<file path="config.mk">
export PLATFORM = asap7
export DESIGN_NAME = m_unit_seq
export DESIGN_NICKNAME = d
export VERILOG_FILES = /design/src/rtl/m_unit_pkg.sv /design/src/rtl/m_alu.sv /design/src/rtl/m_unit_seq.sv
export SDC_FILE = /design/constraint.sdc
export NUM_CORES = 2
export LEC_CHECK = 0
export BUFFER_PORTS_ARGS = -buffer_cell BUFx2_ASAP7_75t_R
export CAP_MARGIN = 20
export CORE_UTILIZATION = 60
export CORNER = BC
export DETAILED_ROUTE_END_ITERATION = 8
export PLACE_DENSITY = 0.83
export SYNTH_ARGS = -nofsm -noshare
export SYNTH_HDL_FRONTEND = slang
export SYNTH_SLANG_ARGS = --single-unit
</file>
<file path="constraint.sdc">
# times in ps, capacitances in fF
create_clock -name clk -period 1390 [get_ports clk]
set_input_delay 278 -clock clk [delete_from_list [all_inputs] [get_ports clk]]
set_output_delay 278 -clock clk [all_outputs]
set_load 2 [all_outputs]
</file>
<file path="src/rtl/m_unit_pkg.sv">
// Shared types for the M-extension sequencer: FSM states, funct3 op codes,
// m_alu mux select encodings and op-classification helpers.
package m_unit_pkg;

    typedef enum logic [2:0] {
        S_IDLE,
        S_MUL,
        S_DIV_ITER,
        S_DIV_FIX,
        S_DONE
    } state_e;

    typedef enum logic [2:0] {
        OP_MUL    = 3'b000,
        OP_MULH   = 3'b001,
        OP_MULHSU = 3'b010,
        OP_MULHU  = 3'b011,
        OP_DIV    = 3'b100,
        OP_DIVU   = 3'b101,
        OP_REM    = 3'b110,
        OP_REMU   = 3'b111
    } op_e;

    // m_alu multiplier operand extension selects
    localparam logic MUX_MULT_UNSIGNED = 1'b0;
    localparam logic MUX_MULT_SIGNED   = 1'b1;

    // m_alu div/rem result selects
    localparam logic MUX_DR_DIV = 1'b0;
    localparam logic MUX_DR_REM = 1'b1;

    function automatic logic is_div(input op_e op);
        return op[2];
    endfunction

    function automatic logic is_rem(input op_e op);
        return op[2] & op[1];
    endfunction

    // Signed division variants are DIV and REM (funct3 bit 0 clear).
    function automatic logic is_signed(input op_e op);
        return op[2] & ~op[0];
    endfunction

    function automatic logic mult_a_signed(input op_e op);
        return (op == OP_MUL) || (op == OP_MULH) || (op == OP_MULHSU);
    endfunction

    function automatic logic mult_b_signed(input op_e op);
        return (op == OP_MUL) || (op == OP_MULH);
    endfunction

endpackage

</file>
<file path="src/rtl/m_alu.sv">
// Datapath for the M-extension unit: multiplier, restoring-division subtractor,
// and the div/rem result mux with its negated copy.
module m_alu
    import m_unit_pkg::*;
#(
    parameter int XLEN = 32
) (
    input  logic                mux_multA_i,
    input  logic                mux_multB_i,
    input  logic                mux_div_rem_i,
    input  logic [XLEN-1:0]     r_i,
    input  logic [2*XLEN-2:0]   d_i,
    input  logic [XLEN-1:0]     z_i,
    output logic [2*XLEN-1:0]   product_o,
    output logic [XLEN-1:0]     sub_result_o,
    output logic                sub_ge_o,
    output logic [XLEN-1:0]     div_rem_o,
    output logic [XLEN-1:0]     div_rem_neg_o
);

    logic [XLEN-1:0]          mult_b;
    logic signed [2*XLEN-1:0] op_a;
    logic signed [2*XLEN-1:0] op_b;
    logic [XLEN:0]            diff;

    // The multiplier operand lives in the top half of D.
    assign mult_b = d_i[2*XLEN-2:XLEN-1];

    always_comb begin
        op_a = (mux_multA_i == MUX_MULT_SIGNED) ? {{XLEN{r_i[XLEN-1]}}, r_i}
                                                : {{XLEN{1'b0}}, r_i};
        op_b = (mux_multB_i == MUX_MULT_SIGNED) ? {{XLEN{mult_b[XLEN-1]}}, mult_b}
                                                : {{XLEN{1'b0}}, mult_b};
    end

    // Both operands are extended to 2*XLEN, so the truncated product is exact.
    assign product_o = op_a * op_b;

    assign diff         = {1'b0, r_i} - {1'b0, d_i[XLEN-1:0]};
    assign sub_result_o = diff[XLEN-1:0];
    assign sub_ge_o     = ~diff[XLEN];

    assign div_rem_o     = (mux_div_rem_i == MUX_DR_REM) ? r_i : z_i;
    assign div_rem_neg_o = -div_rem_o;

endmodule

</file>
<file path="src/rtl/m_unit_seq.sv">
// M-extension sequencer: accepts one MUL/DIV/REM op, runs it over m_alu, returns one result.
// Optional build macro M_UNIT_DIV_EARLY_EXIT_EN short-cuts divisions with |rs1| < |rs2|.
module m_unit_seq
    import m_unit_pkg::*;
#(
    parameter int XLEN      = 32,
    parameter int DIV_ITERS = 32
) (
    input  logic            clk,
    input  logic            resetn,
    input  logic            in_valid,
    output logic            in_ready,
    input  logic [2:0]      in_funct3,
    input  logic [XLEN-1:0] in_rs1,
    input  logic [XLEN-1:0] in_rs2,
    input  logic [4:0]      in_rd,
    input  logic            kill,
    output logic            out_valid,
    input  logic            out_ready,
    output logic [XLEN-1:0] out_result,
    output logic [4:0]      out_rd,
    output logic            busy
);

    localparam int          DW        = 2*XLEN-1;
    localparam logic [4:0]  LAST_ITER = 5'(DIV_ITERS - 1);

    state_e            state_q;
    op_e               op_q;
    logic [4:0]        rd_q;
    logic [4:0]        cnt_q;
    logic              neg_quo_q;
    logic              neg_rem_q;
    logic [XLEN-1:0]   r_q, r_d;
    logic [DW-1:0]     d_q, d_d;
    logic [XLEN-1:0]   z_q, z_d;
    logic              out_valid_q;
    logic [XLEN-1:0]   out_result_q;
    logic [4:0]        out_rd_q;

    op_e               op_in;
    logic              accept;
    logic              sgn_in;
    logic              rs1_neg, rs2_neg;
    logic [XLEN-1:0]   abs1, abs2;
    logic              div_zero, div_ovf, div_short;

    logic              mux_multA, mux_multB, mux_div_rem;
    logic [2*XLEN-1:0] product;
    logic [XLEN-1:0]   sub_result;
    logic              sub_ge;
    logic [XLEN-1:0]   div_rem, div_rem_neg;
    logic [XLEN-1:0]   mul_res, fix_res;

    assign in_ready   = (state_q == S_IDLE);
    assign busy       = (state_q != S_IDLE);
    assign out_valid  = out_valid_q;
    assign out_result = out_result_q;
    assign out_rd     = out_rd_q;

    assign accept  = in_valid && in_ready && !kill;
    assign op_in   = op_e'(in_funct3);
    assign sgn_in  = is_signed(op_in);
    assign rs1_neg = sgn_in & in_rs1[XLEN-1];
    assign rs2_neg = sgn_in & in_rs2[XLEN-1];
    assign abs1    = rs1_neg ? -in_rs1 : in_rs1;
    assign abs2    = rs2_neg ? -in_rs2 : in_rs2;

    assign div_zero = (in_rs2 == '0);
    assign div_ovf  = sgn_in && (in_rs1 == {1'b1, {(XLEN-1){1'b0}}}) && (in_rs2 == '1);

`ifdef M_UNIT_DIV_EARLY_EXIT_EN
    // Quotient is zero and remainder is rs1 itself; divide-by-zero is caught first.
    assign div_short = (abs1 < abs2);
`else
    assign div_short = 1'b0;
`endif

    assign mux_multA   = mult_a_signed(op_q) ? MUX_MULT_SIGNED : MUX_MULT_UNSIGNED;
    assign mux_multB   = mult_b_signed(op_q) ? MUX_MULT_SIGNED : MUX_MULT_UNSIGNED;
    assign mux_div_rem = is_rem(op_q) ? MUX_DR_REM : MUX_DR_DIV;

    m_alu #(
        .XLEN(XLEN)
    ) u_alu (
        .mux_multA_i   (mux_multA),
        .mux_multB_i   (mux_multB),
        .mux_div_rem_i (mux_div_rem),
        .r_i           (r_q),
        .d_i           (d_q),
        .z_i           (z_q),
        .product_o     (product),
        .sub_result_o  (sub_result),
        .sub_ge_o      (sub_ge),
        .div_rem_o     (div_rem),
        .div_rem_neg_o (div_rem_neg)
    );

    assign mul_res = (op_q == OP_MUL) ? product[XLEN-1:0] : product[2*XLEN-1:XLEN];
    assign fix_res = (is_rem(op_q) ? neg_rem_q : neg_quo_q) ? div_rem_neg : div_rem;

    // R/D/Z next-state: operand setup on accept, one restoring step per DIV_ITER cycle.
    always_comb begin
        r_d = r_q;
        d_d = d_q;
        z_d = z_q;
        case (state_q)
            S_IDLE: begin
                if (accept) begin
                    if (!is_div(op_in)) begin
                        r_d = in_rs1;
                        d_d = {in_rs2, {(XLEN-1){1'b0}}};
                        z_d = '0;
                    end else if (div_zero) begin
                        r_d = in_rs1;
                        d_d = '0;
                        z_d = '1;
                    end else if (div_ovf) begin
                        r_d = '0;
                        d_d = '0;
                        z_d = {1'b1, {(XLEN-1){1'b0}}};
                    end else begin
                        r_d = abs1;
                        d_d = {abs2, {(XLEN-1){1'b0}}};
                        z_d = '0;
                    end
                end
            end
            S_DIV_ITER: begin
                if ((d_q[DW-1:XLEN] == '0) && sub_ge) begin
                    r_d = sub_result;
                    z_d = {z_q[XLEN-2:0], 1'b1};
                end else begin
                    z_d = {z_q[XLEN-2:0], 1'b0};
                end
                d_d = d_q >> 1;
            end
            default: ;
        endcase
    end

    always_ff @(posedge clk) begin
        if (!resetn) begin
            state_q      <= S_IDLE;
            op_q         <= OP_MUL;
            rd_q         <= '0;
            cnt_q        <= '0;
            neg_quo_q    <= 1'b0;
            neg_rem_q    <= 1'b0;
            r_q          <= '0;
            d_q          <= '0;
            z_q          <= '0;
            out_valid_q  <= 1'b0;
            out_result_q <= '0;
            out_rd_q     <= '0;
        end else begin
            r_q <= r_d;
            d_q <= d_d;
            z_q <= z_d;
            case (state_q)
                S_IDLE: begin
                    if (accept) begin
                        op_q  <= op_in;
                        rd_q  <= in_rd;
                        cnt_q <= '0;
                        // Special cases bypass the sign fix-up: their results are final.
                        neg_quo_q <= (div_zero || div_ovf) ? 1'b0 : (rs1_neg ^ rs2_neg);
                        neg_rem_q <= (div_zero || div_ovf) ? 1'b0 : rs1_neg;
                        if (!is_div(op_in))
                            state_q <= S_MUL;
                        else if (div_zero || div_ovf || div_short)
                            state_q <= S_DIV_FIX;
                        else
                            state_q <= S_DIV_ITER;
                    end
                end
                S_MUL: begin
                    if (kill) begin
                        state_q <= S_IDLE;
                    end else begin
                        out_result_q <= mul_res;
                        out_rd_q     <= rd_q;
                        out_valid_q  <= 1'b1;
                        state_q      <= S_DONE;
                    end
                end
                S_DIV_ITER: begin
                    if (kill) begin
                        state_q <= S_IDLE;
                    end else begin
                        cnt_q <= cnt_q + 5'd1;
                        if (cnt_q == LAST_ITER)
                            state_q <= S_DIV_FIX;
                    end
                end
                S_DIV_FIX: begin
                    if (kill) begin
                        state_q <= S_IDLE;
                    end else begin
                        out_result_q <= fix_res;
                        out_rd_q     <= rd_q;
                        out_valid_q  <= 1'b1;
                        state_q      <= S_DONE;
                    end
                end
                S_DONE: begin
                    if (out_ready) begin
                        out_valid_q <= 1'b0;
                        state_q     <= S_IDLE;
                    end
                end
                default: state_q <= S_IDLE;
            endcase
        end
    end

endmodule

</file>
==> results.py <==
metrics = {
    "run_status": {
        "outcome": "complete, no violations",
    },
    "cts": {
        "htree_levels": 4,
        "clk_latency_ps": 77,
        "post_cts_setup_buffers": 0,
        "hold_buf_count_cts": 0,
        "tritoncts_clock_tree": "done",
        "number_of_sinks_driven_by_the_clock_tree": 183,
        "max-clock-path-buffers": 2,
        "ctsResizeCount": 0,
        "root_buffer": "BUFx8_ASAP7_75t_R",
        "cts_inserted_buffers": 17,
        "worst_setup_hold_path_clk_slew_ps": 12,
    },
    "timing": {
        "period_share_pct": 87.5,
        "timing.max_slew.rel_slack_pct": 10.9,
        "finalSetupViolations": 0,
        "transition_time_at_the_pin_with_the_least_slew_margin_ps": 285,
        "setup_total_negative_slack_ps": 0,
        "finalClockSkew_ps": 20.1,
        "final-max-slew-violation-count": 0,
        "final-hold-violation-count": 0,
        "maxClockFrequency_mhz": 822,
        "period_needed_ps": 1216,
        "rsz0062_at_grt": "no",
    },
    "logic_synthesis": {
        "synth.distinct_cells": 41,
        "synth.net_count": 9252,
        "yosys_register_bits": 183,
        "async_reset_ff_share_pct": 0,
        "synth_area_per_cell_um2": 0.109,
        "synth-seq-area-share_pct": 6.15,
        "post_synth_inst_count": 7968,
        "syn_area_um2": 868,
        "yosysWarnings": 1,
        "ys.flop_type": "DFFHQNx1_ASAP7_75t_R",
    },
    "finish": {
        "layout-area-overhead-vs-synth_pct": 0.388,
        "n_fill_cell": 6987,
        "final-seq-area_um2": 53.4,
        "multi_input_area_um2": 686,
        "finalNetCount": 9022,
        "antenna_cells": 0,
        "non_filler_cell_area_final_um2": 871,
        "layout-drive-gt1-share_pct": 27.8,
    },
    "global_route": {
        "grt_first_pass_wirelength_um": 33400,
        "gr-usage-all-layers_pct": 16.6,
        "pin_count_of_the_biggest_net_entering_global_routing": 68,
        "global_route.usage.m2_pct": 34.7,
        "first_global_vias": 59900,
        "grt_overflow": 0,
        "most_crowded_layer_after_global_routing": "M3",
        "m3_usage_pct": 35.9,
        "globalRoutem4Util_pct": 5.89,
    },
    "route": {
        "routed_wire_length_per_instance_um": 2.73,
        "dr.first_iter.drc_count": 1804,
        "totalWireLength_um": 22100,
        "route.antenna.remaining_nets": 0,
        "post_drt_via_cell_ratio": 7.74,
        "num_vias": 62700,
        "drc_errors": 0,
        "firstDrtPassIters": 5,
    },
    "critical_path": {
        "cpMaxStageDelayCell": "FAx1_ASAP7_75t_R",
        "cp.required_ps": 1445,
        "setup.worst_path.class": "reg2reg",
        "worstSetupStartpointType": "flip-flop",
        "critical_path.most_common_cell": "FAx1_ASAP7_75t_R",
        "worst-path-max-fanout": 25,
        "rrSetupSlack_ps": 174,
        "worst-endpoint-arrival_ps": 1270,
        "worst_path_largest_cell_delay_ps": 115,
        "kind_of_end_point_of_the_critical_path": "flip-flop",
    },
    "floorplan": {
        "top_level_ports": 117,
        "dieWidth_um": 40.0,
        "fp.coreArea_um2": 1430,
        "dieHeight_um": 40.0,
        "dieArea_um2": 1600,
        "fp-row-count": 140,
        "initial_utilization_pct": 60.5,
    },
    "placement": {
        "io_buffers": 116,
        "dpl.hpwl_um": 18400,
        "place_area_um2": 862,
        "gpl.final_weighted_congestion": 0.725,
    },
    "flow_run": {
        "maxCapViolations": 0,
    },
    "pwr": {
        "power.density_cell_area_nw_per_um2": 1950,
        "leakage_nw": 659,
        "power.ir.vdd_worst_v": 0.00165,
    },
    "min_path": {
        "timing.hold.worst.class": "reg2reg",
    },
}
## registers in the layout (all words and copies together), names as in the netlist
| signal | cells |
|---|---|
| rd_q | 5 |
| r_q | 32 |
| cnt_q | 5 |
| out_valid | 1 |
| d_q | 63 |
| out_rd | 5 |
| state_q | 3 |
| neg_rem_q | 1 |
| z_q | 32 |
| op_q | 3 |
| neg_quo_q | 1 |
| out_result | 32 |
## layer usage
metal	part of all wire [%]	wire length [um]	vias up
M5	3.9	872	44
M2	25	5620	35400
M6	0.24	53	8
M1	-	-	20300
M4	18	4050	678
M3	52	11500	6312
M7	0.090	20	-
## cells in the mapped netlist (all sizes together), types with 98 or more instances
cell	count	area, um^2
AND3	111	9.71
AND2	253	22.1
AO21	181	15.8
OR3	196	17.1
MAJ	239	31.4
NOR2	1119	97.9
OA21	230	23.5
NAND2	131	11.5
BUF	454	33.1
XNOR2	601	96.4
FA	1207	246
OA211	98	11.4
INV	2187	95.7
DFFHQN	183	53.4
XOR2	252	40.4
OR2	193	16.9
## worst max-delay path, delay by kind of cell, from the launching register on
kind,cells,cell delay [ps]
adder cells (fa/ha/maj),15,608
buffers and inverters,8,254
XOR/XNOR,3,93
AO/OA/AOI/OAI,5,83
flip-flops,1,72
AND/OR/NAND/NOR,3,70
## report_power, final
part / switching [W] / internal, W
sequential: 0.0000303 / 0.000218
clock: 0.000103 / 0.000143
combinational: 0.000692 / 0.000517
## layout by cell type, fill, tap and decap left out, types with 193 or more instances in the layout
cell and count:
OA21x2_ASAP7_75t_R 230, OR2x2_ASAP7_75t_R 193, FAx1_ASAP7_75t_R 1207, NOR2x1_ASAP7_75t_R 1119, MAJx2_ASAP7_75t_R 239, XNOR2x2_ASAP7_75t_R 600
INVx1_ASAP7_75t_R 2186, XOR2x2_ASAP7_75t_R 252, OR3x1_ASAP7_75t_R 196, AND2x2_ASAP7_75t_R 253
## cell type report
class / instances / share of cell area, %
clock inverters: 11 / 0.229
flip-flops and latches: 183 / 6.13
clock buffers: 21 / 0.736
repair buffers: 205 / 2.03
inverters: 2187 / 11.0
well taps: 351 / 1.17
multi-input cells: 5144 / 78.7
## per-stage QoR
stage	total power (W)	worst slack [ps]	utilization (%)	hold slack [ps]	instances
after floorplan	0.00132	357	-	39.0	7968
final	0.00170	174	60.7	43.3	8102
after CTS	0.00169	190	60.7	43.3	8100
after global routing	0.00174	137	60.7	44.8	8102
after detailed placement	0.00145	190	60.1	42.4	8068
after global placement	0.00144	203	60.1	42.6	8068
## kinds of logic (layout without fill, tap and decap cells)
logic type	after synthesis	count (layout)	synth area share [%]
flops	183	183	6.15
buf+inv	2641	2424	14.8
xor+xnor	853	853	15.8
compound gates	770	770	10.2
fa+ha+maj	1446	1446	32.0
simple gates	2075	2075	21.1
## path summary, 6_finish.rpt
kind | to | cells after the start | start
setup / recovery | out_result[30]$_SDFFE_PN0P_ | 34 | op_q[2]$_SDFFE_PN0P_
hold / removal | z_q[24]$_SDFFE_PN0P_ | 1 | z_q[24]$_SDFFE_PN0P_
setup reg to reg | out_result[30]$_SDFFE_PN0P_ | 34 | op_q[2]$_SDFFE_PN0P_
hold reg to reg | z_q[24]$_SDFFE_PN0P_ | 1 | z_q[24]$_SDFFE_PN0P_
(Power assumes the default switching activity.)
